### src/rtl/instruction_fetch_unit.sv
// Instruction fetch stage: one-entry output register plus skid buffer, with
// redirect flush and a drain state for a request left outstanding by a redirect.
module instruction_fetch_unit #(
  parameter logic [31:0] RESET_PC = 32'h0000_0000
) (
  input  logic        Clk,
  input  logic        Reset_n,
  input  logic        Stall_IF,
  input  logic        Redirect,
  input  logic [31:0] Redirect_PC,
  output logic        Imem_Req,
  output logic [31:0] Imem_Addr,
  input  logic        Imem_Ack,
  input  logic [31:0] Imem_Rdata,
  output logic [31:0] Instruction_IF,
  output logic [31:0] PC_Plus_4_IF,
  output logic        Valid_IF
);

  localparam logic [1:0] FETCH = 2'd0;
  localparam logic [1:0] HOLD  = 2'd1;
  localparam logic [1:0] DRAIN = 2'd2;

  logic [1:0]  state_reg, state_next;
  logic [31:0] pc_reg, pc_next;
  logic [31:0] stale_reg, stale_next;
  logic [31:0] instr_reg, instr_next;
  logic [31:0] pc4_reg, pc4_next;
  logic        valid_reg, valid_next;
  logic [31:0] skid_instr_reg, skid_instr_next;
  logic [31:0] skid_pc4_reg, skid_pc4_next;
  logic        skid_valid_reg, skid_valid_next;

  logic [31:0] pc_plus_4;
  logic [31:0] addr_raw;
  logic        ack;
  logic        consume;
  logic        room;
  logic [1:0]  unused_redirect_lo;

  assign unused_redirect_lo = Redirect_PC[1:0];
  assign pc_plus_4 = pc_reg + 32'd4;
  assign consume   = valid_reg && !Stall_IF;
  assign room      = !valid_reg || !Stall_IF;

  // The request is withdrawn only while parked in HOLD or held in reset.
  assign Imem_Req  = Reset_n && (state_reg != HOLD);
  assign addr_raw  = (state_reg == DRAIN) ? stale_reg : pc_reg;
  assign Imem_Addr = {addr_raw[31:2], 2'b00};
  assign ack       = Imem_Ack && Imem_Req;

  assign Instruction_IF = instr_reg;
  assign PC_Plus_4_IF   = pc4_reg;
  assign Valid_IF       = valid_reg;

  always_comb begin
    state_next      = state_reg;
    pc_next         = pc_reg;
    stale_next      = stale_reg;
    instr_next      = instr_reg;
    pc4_next        = pc4_reg;
    valid_next      = valid_reg;
    skid_instr_next = skid_instr_reg;
    skid_pc4_next   = skid_pc4_reg;
    skid_valid_next = skid_valid_reg;

    // Consumed with nothing to replace it: present a NOP.
    if (consume) begin
      valid_next = 1'b0;
      instr_next = 32'h0000_0000;
    end

    if (Redirect) begin
      pc_next         = {Redirect_PC[31:2], 2'b00};
      valid_next      = 1'b0;
      instr_next      = 32'h0000_0000;
      skid_valid_next = 1'b0;
      case (state_reg)
        FETCH: begin
          if (ack) begin
            state_next = FETCH;
          end else begin
            state_next = DRAIN;
            stale_next = pc_reg;
          end
        end
        HOLD:    state_next = FETCH;
        DRAIN:   state_next = ack ? FETCH : DRAIN;
        default: state_next = FETCH;
      endcase
    end else begin
      case (state_reg)
        FETCH: begin
          if (ack) begin
            pc_next = pc_plus_4;
            if (room) begin
              instr_next = Imem_Rdata;
              pc4_next   = pc_plus_4;
              valid_next = 1'b1;
            end else begin
              skid_instr_next = Imem_Rdata;
              skid_pc4_next   = pc_plus_4;
              skid_valid_next = 1'b1;
              state_next      = HOLD;
            end
          end
        end
        HOLD: begin
          if (consume) begin
            instr_next      = skid_instr_reg;
            pc4_next        = skid_pc4_reg;
            valid_next      = skid_valid_reg;
            skid_valid_next = 1'b0;
            state_next      = FETCH;
          end
        end
        DRAIN: begin
          if (ack) state_next = FETCH;
        end
        default: state_next = FETCH;
      endcase
    end
  end

  always_ff @(posedge Clk or negedge Reset_n) begin
    if (!Reset_n) begin
      state_reg      <= FETCH;
      pc_reg         <= RESET_PC;
      stale_reg      <= 32'h0000_0000;
      instr_reg      <= 32'h0000_0000;
      pc4_reg        <= 32'h0000_0000;
      valid_reg      <= 1'b0;
      skid_instr_reg <= 32'h0000_0000;
      skid_pc4_reg   <= 32'h0000_0000;
      skid_valid_reg <= 1'b0;
    end else begin
      state_reg      <= state_next;
      pc_reg         <= pc_next;
      stale_reg      <= stale_next;
      instr_reg      <= instr_next;
      pc4_reg        <= pc4_next;
      valid_reg      <= valid_next;
      skid_instr_reg <= skid_instr_next;
      skid_pc4_reg   <= skid_pc4_next;
      skid_valid_reg <= skid_valid_next;
    end
  end

endmodule

### config.mk
export PLATFORM = ihp-sg13g2
export DESIGN_NAME = instruction_fetch_unit
export DESIGN_NICKNAME = d
export VERILOG_FILES = /design/src/rtl/instruction_fetch_unit.sv
export SDC_FILE = /design/constraint.sdc
export NUM_CORES = 1
export LEC_CHECK = 0
export BUFFER_PORTS_ARGS = -buffer_cell sg13g2_buf_2
export CAP_MARGIN = 5
export CORE_MARGIN = 20
export CORE_UTILIZATION = 30
export DETAILED_ROUTE_END_ITERATION = 12
export SYNTH_ARGS = -nofsm -noshare
export SYNTH_HDL_FRONTEND = slang
export SYNTH_SLANG_ARGS = --single-unit
### constraint.sdc
create_clock -name Clk -period 1.7 [get_ports Clk]
set_input_delay 0.51 -clock Clk [delete_from_list [all_inputs] [get_ports Clk]]
set_output_delay 0.51 -clock Clk [all_outputs]
set_load 0.02 [all_outputs]
==> flow_metrics.env, run 1 <==
export IMPL_end_kind="output port"
export IMPL_finalHoldViolations=0
export IMPL_num_rows=63
export IMPL_hold_buffers=0
export IMPL_port_buffers=160
export IMPL_fillers=3650
export IMPL_vias=7604
export IMPL_antenna_found_initial=0
export IMPL_skew_ps=7.812
export IMPL_layout_nets=1280
export IMPL_cts_tree="built"
export IMPL_drt_iter0_drc=268
export IMPL_status="finished with violations"
export IMPL_drv_slew=0
export IMPL_die_x_um=282.5
export IMPL_dp_cells=1153
export IMPL_wl_um=38720
export IMPL_finalCritPeriodShare_pct=101.3
export IMPL_path_clk_slew_ps=30
export IMPL_powerDensity_nw_per_um2=607.7
export IMPL_cts_buffers=49
export IMPL_first_pass_iters=4
export IMPL_drc=0
export IMPL_ioPinCount=167
export IMPL_worstPathMaxFanout=5
export IMPL_failed_checks="max-fanout violations, negative setup slack"
export IMPL_clock_tree_buffer_depth=3
export IMPL_cts_htree_levels=5
export IMPL_gp_congestion=0.5276
export IMPL_relSlewSlack_pct=85.69
export IMPL_cp_required_ps=1190
export IMPL_syn_avg_cell_area_um2=18.83
export IMPL_holdCritPathClass="flip-flop to flip-flop"
export IMPL_drv_cap=0
export IMPL_cts_sinks=188
export IMPL_setup_violations=7
export IMPL_die_y_um=282.5
export IMPL_final_util_pct=35.99
export IMPL_grt_max_degree=17
export IMPL_grt_pass1_vias=8095
export IMPL_yosysWarnings=1
export IMPL_coreArea_um2=57610
export IMPL_synthCells=937
export IMPL_area_growth_pct=17.49
export IMPL_wl_per_cell_um=31.92
export IMPL_grt_total_usage_pct=6.287
export IMPL_hpwl_um=30700
export IMPL_cts_root_buf="buf_8"
export IMPL_ys_types=38
export IMPL_tap_cells=0
export IMPL_vias_per_cell=6.269
export IMPL_gr_total_overflow=0
export IMPL_worstSetupPathType="flip-flop to output port"
export IMPL_n_antenna_cell=0
export IMPL_synth_cell_area_um2=17650
export IMPL_max_freq_mhz=580.5
export IMPL_die_area_um2=79820
export IMPL_leakagePower_nw=2432
export IMPL_min_period_ps=1723
export IMPL_clock_latency_ps=380
export IMPL_ir_worst_vdd_mv=6.739
export IMPL_crit_arrival_ps=1210
export IMPL_initial_core_util_pct=30.63
export IMPL_yosysSeqAreaShare_pct=52.20
export IMPL_worst_hold_slack_ps=280.5
export IMPL_timing_final_ws_setup_ps=-22.51
export IMPL_ys_seq_elements=188
export IMPL_ant_nets=0
export IMPL_rsz0062_at_grt="yes"
export IMPL_worstMarginPinSlew_ps=358.9
export IMPL_final_instance_count_excl_fill=1213
export IMPL_start_kind="flip-flop"
export IMPL_drv_fanout=1
export IMPL_drive_above_1_share_pct=22.67
export IMPL_grt_pass1_wl_um=57840
## critical path, cell delays in order (launching register included)
cell,delay (ps)
dfrbpq_1,180
nor2b_2,120
buf_8,100
buf_1,90
buf_8,80
mux2_1,180
buf_8,90
## cell type report
cell class	count	area, µm²	share of cell area [%]
clock buffers	49	1504	7.255
clock inverters	4	21.77	0.1050
inverters	18	97.98	0.4726
multi-input cells	624	6817	32.88
flip-flops and latches	188	9212	44.43
tie cells	4	29.03	0.1400
repair buffers	326	3050	14.71
## metal layers
metal	wire (µm)	part of all wire, %	vias to the layer above	GRT usage, %
Metal1	-	-	3940	-
Metal2	19010	49	3531	14.16
Metal3	19050	49	127	11.25
Metal4	637	1.6	6	0
Metal5	16	0.041	-	0
## final timing paths
| path | start | endpoint | slack [ps] | depth (start not counted) |
|---|---|---|---|---|
| max reg2reg | pc_reg[12] | PC_Plus_4_IF[21] | 250 | 7 |
| min in group asynchronous | Reset_n | skid_pc4_reg[22] | 650 | 2 |
| min | PC_Plus_4_IF[23] | PC_Plus_4_IF[23] | 280 | 2 |
| max | state_reg[1] | Imem_Addr[3] | -20 | 6 |
| max in group asynchronous | Reset_n | skid_pc4_reg[29] | 510 | 5 |
| min reg2reg | PC_Plus_4_IF[23] | PC_Plus_4_IF[23] | 280 | 2 |
## where the power goes
part	total, mW	switching, mW	internal [mW]
sequential	6.85	0.202	6.65
combinational	1.52	0.856	0.668
clock	4.22	1.42	2.80
## synthesized netlist by cell type (all sizes together)
| cell type | instances | area (µm²) |
|---|---|---|
| o21ai | 118 | 1070 |
| nor2 | 15 | 112.5 |
| and2 | 5 | 45.36 |
| or2 | 2 | 19.96 |
| nor2b | 2 | 18.14 |
| and4 | 4 | 59.88 |
| or3 | 2 | 25.40 |
| tielo | 1 | 7.258 |
| and3 | 19 | 241.3 |
| nand3b | 1 | 12.70 |
| dfrbpq | 188 | 9210 |
| a22oi | 34 | 368.9 |
| nand4 | 29 | 315.7 |
| mux2 | 74 | 1346 |
| nor4 | 15 | 293.9 |
| nand2 | 138 | 1009 |
| a21o | 10 | 127.0 |
| nor3 | 18 | 192.3 |
| a21oi | 65 | 595.1 |
| or4 | 1 | 14.52 |
| xnor2 | 28 | 406.4 |
| nand3 | 19 | 172.4 |
| inv | 18 | 97.98 |
| xor2 | 23 | 333.8 |
| nand2b | 2 | 18.14 |
| buf | 106 | 1530 |
## kinds of logic after synthesis
family / synth area share (%)
simple gates: 14.46
compound gates: 12.25
flops: 52.20
buf+inv: 9.224
mux: 7.630
xor+xnor: 4.196
other cells: 0.04113
## timing repair
action	in CTS	in global routing
setup endpoints to repair	30	31
setup buffers	2	6
pin swaps	2	0
gates resized for setup	17	8
## cell usage in the layout, fill, tap and decap left out, types with 23 or more instances in the layout
cell type and instances:
o21ai_1 118, buf_2 170, a21oi_1 64, dfrbpq_1 187, mux2_1 72, nand2_1 134
nand4_1 29, buf_1 129, xor2_1 23, a22oi_1 34, xnor2_1 28, buf_8 46
## per-stage QoR
stage	setup WS, ps	setup TNS [ps]	power [mW]	area [µm²]
finish	-22.51	-58.86	12.60	20730
global placement	2.285	0	8.360	18940
global route	-113.8	-2060	13.02	20730
detailed placement	-9.987	-14.20	8.381	18940
floorplan	283.8	0	7.748	17670
CTS	-36.72	-286.6	12.65	20620
Note: power is estimated with default switching activity, not from simulation.
==> inputs of run 2 (changes only) <==
--- a/config.mk
+++ b/config.mk
@@ -10,6 +10,7 @@
 export CORE_MARGIN = 20
 export CORE_UTILIZATION = 30
 export DETAILED_ROUTE_END_ITERATION = 12
+export REMOVE_ABC_BUFFERS = 1
 export SYNTH_ARGS = -nofsm -noshare
 export SYNTH_HDL_FRONTEND = slang
 export SYNTH_SLANG_ARGS = --single-unit
==> flow_metrics.env, run 2 (synthesized netlist as in run 1, its figures left out) <==
export IMPL_wl_um=39590
export IMPL_drive_above_1_share_pct=22.85
export IMPL_holdPathEnd="PC_Plus_4_IF[27]"
export IMPL_finalCritPeriodShare_pct=99.64
export IMPL_layout_commonest_cell="dfrbpq_1"
export IMPL_rrSetupSlack_ps=240
export IMPL_finalHoldViolations=0
export IMPL_vias_per_cell=6.384
export IMPL_clock_latency_ps=370
export IMPL_cts_htree_levels=5
export IMPL_start_kind="flip-flop"
export IMPL_hpwl_um=31480
export IMPL_clock_tree_buffer_depth=3
export IMPL_design_power_total_mw=12.59
export IMPL_status="finished with violations"
export IMPL_rsz0062_at_grt="yes"
export IMPL_timing_final_ws_setup_ps=6.061
export IMPL_holdCritPathClass="flip-flop to flip-flop"
export IMPL_relSlewSlack_pct=81.62
export IMPL_hold_buffers=0
export IMPL_min_delay_path_depth=2
export IMPL_failed_checks="max-fanout violations"
export IMPL_drv_cap=0
export IMPL_layout_nets=1275
export IMPL_dp_cells=1151
export IMPL_gr_total_overflow=0
export IMPL_max_freq_mhz=590.3
export IMPL_worstMarginPinSlew_ps=460.9
export IMPL_powerDensity_nw_per_um2=606.0
export IMPL_gp_congestion=0.5041
export IMPL_area_growth_pct=17.74
export IMPL_initial_core_util_pct=30.63
export IMPL_mostFrequentLayoutCells="dfrbpq_1 (188), buf_2 (167), nand2_1 (134), buf_1 (126), o21ai_1 (118)"
export IMPL_dp_slack_ps=-47.23
export IMPL_antenna_found_initial=0
export IMPL_vias=7712
export IMPL_drt_iter0_drc=438
export IMPL_die_area_um2=79820
export IMPL_tns_ps=0
export IMPL_cts_tree="built"
export IMPL_drv_slew=0
export IMPL_cts_sinks=188
export IMPL_path_clk_slew_ps=30
export IMPL_end_kind="output port"
export IMPL_cts_buffers=49
export IMPL_first_pass_iters=5
export IMPL_wl_per_cell_um=32.77
export IMPL_leakagePower_nw=2424
export IMPL_timing_rr_end="PC_Plus_4_IF[28]"
export IMPL_ioPinCount=167
export IMPL_hold_start="PC_Plus_4_IF[27]"
export IMPL_drv_fanout=1
export IMPL_die_x_um=282.5
export IMPL_port_buffers=160
export IMPL_ir_worst_vdd_mv=8.930
export IMPL_final_util_pct=36.06
export IMPL_crit_arrival_ps=1180
export IMPL_grt_pass1_wl_um=59220
export IMPL_final_instance_count_excl_fill=1208
export IMPL_tap_cells=0
export IMPL_worstPathMaxFanout=3
export IMPL_coreArea_um2=57610
export IMPL_n_antenna_cell=0
export IMPL_grt_total_usage_pct=6.477
export IMPL_skew_ps=6.484
export IMPL_grt_max_degree=17
export IMPL_num_rows=63
export IMPL_ff2ff_path_depth=7
export IMPL_cts_root_buf="buf_8"
export IMPL_cp_required_ps=1190
export IMPL_drc=0
export IMPL_ant_nets=0
export IMPL_min_period_ps=1694
export IMPL_reg2reg_from="state_reg[1]"
export IMPL_worstSetupPathType="flip-flop to output port"
export IMPL_grt_pass1_vias=8063
export IMPL_setup_violations=0
export IMPL_die_y_um=282.5
==> run 2: worst max-delay path, cell delays in order (launching register included) <==
cell	delay, ps
dfrbpq_1	180
nor2b_2	140
buf_8	110
buf_8	70
mux2_2	210
buf_8	100
==> run 2: area by class of cell <==
class,instances,area [µm²]
repair buffers,321,3092
multi-input cells,624,6820
flip-flops and latches,188,9210
clock inverters,4,21.77
inverters,18,97.98
fillers,3698,36840
clock buffers,49,1504
tie cells,4,29.03
==> run 2: report_power, final <==
part	total, mW	internal (mW)	switching (mW)
Combinational	1.54	0.703	0.842
Clock	4.19	2.80	1.39
Sequential	6.86	6.65	0.207
==> run 2: through the flow <==
stage          hold WS, ps  area, µm²
2_1_floorplan        261.6      16140
3_3_place_gp         269.8      18870
3_5_place_dp         275.6      18870
4_1_cts              283.6      20680
5_1_grt              276.8      20770
6_report             280.0      20770
==> run 2: what timing repair did <==
action / CTS / global route
gates resized for setup: 31 / 12
pin swaps: 0 / 0
endpoints found under the setup margin: 27 / 30
gates cloned: 0 / 0
setup buffers: 4 / 1
==> run 2: how the worst max path moves through the flow <==
stage	slack, ps	start	end	depth (start not counted)
3_5_place_dp	-50	Reset_n	pc_reg[22]	7
5_1_grt	-90	state_reg[1]	Imem_Addr[29]	7
3_3_place_gp	-30	Reset_n	pc_reg[22]	7
2_1_floorplan	-2640	Imem_Ack	skid_pc4_reg[10]	3
6_report	6	state_reg[1]	Imem_Addr[7]	5
4_1_cts	-60	state_reg[1]	Imem_Addr[26]	7
==> run 2: routing by layer <==
layer   up-vias  global-route usage (%)  wire (µm)
Metal5        -                       0          0
Metal4        0                       0        794
Metal3      121                   10.25      17450
Metal2     3647                   16.28      21350
Metal1     3944                       -          -
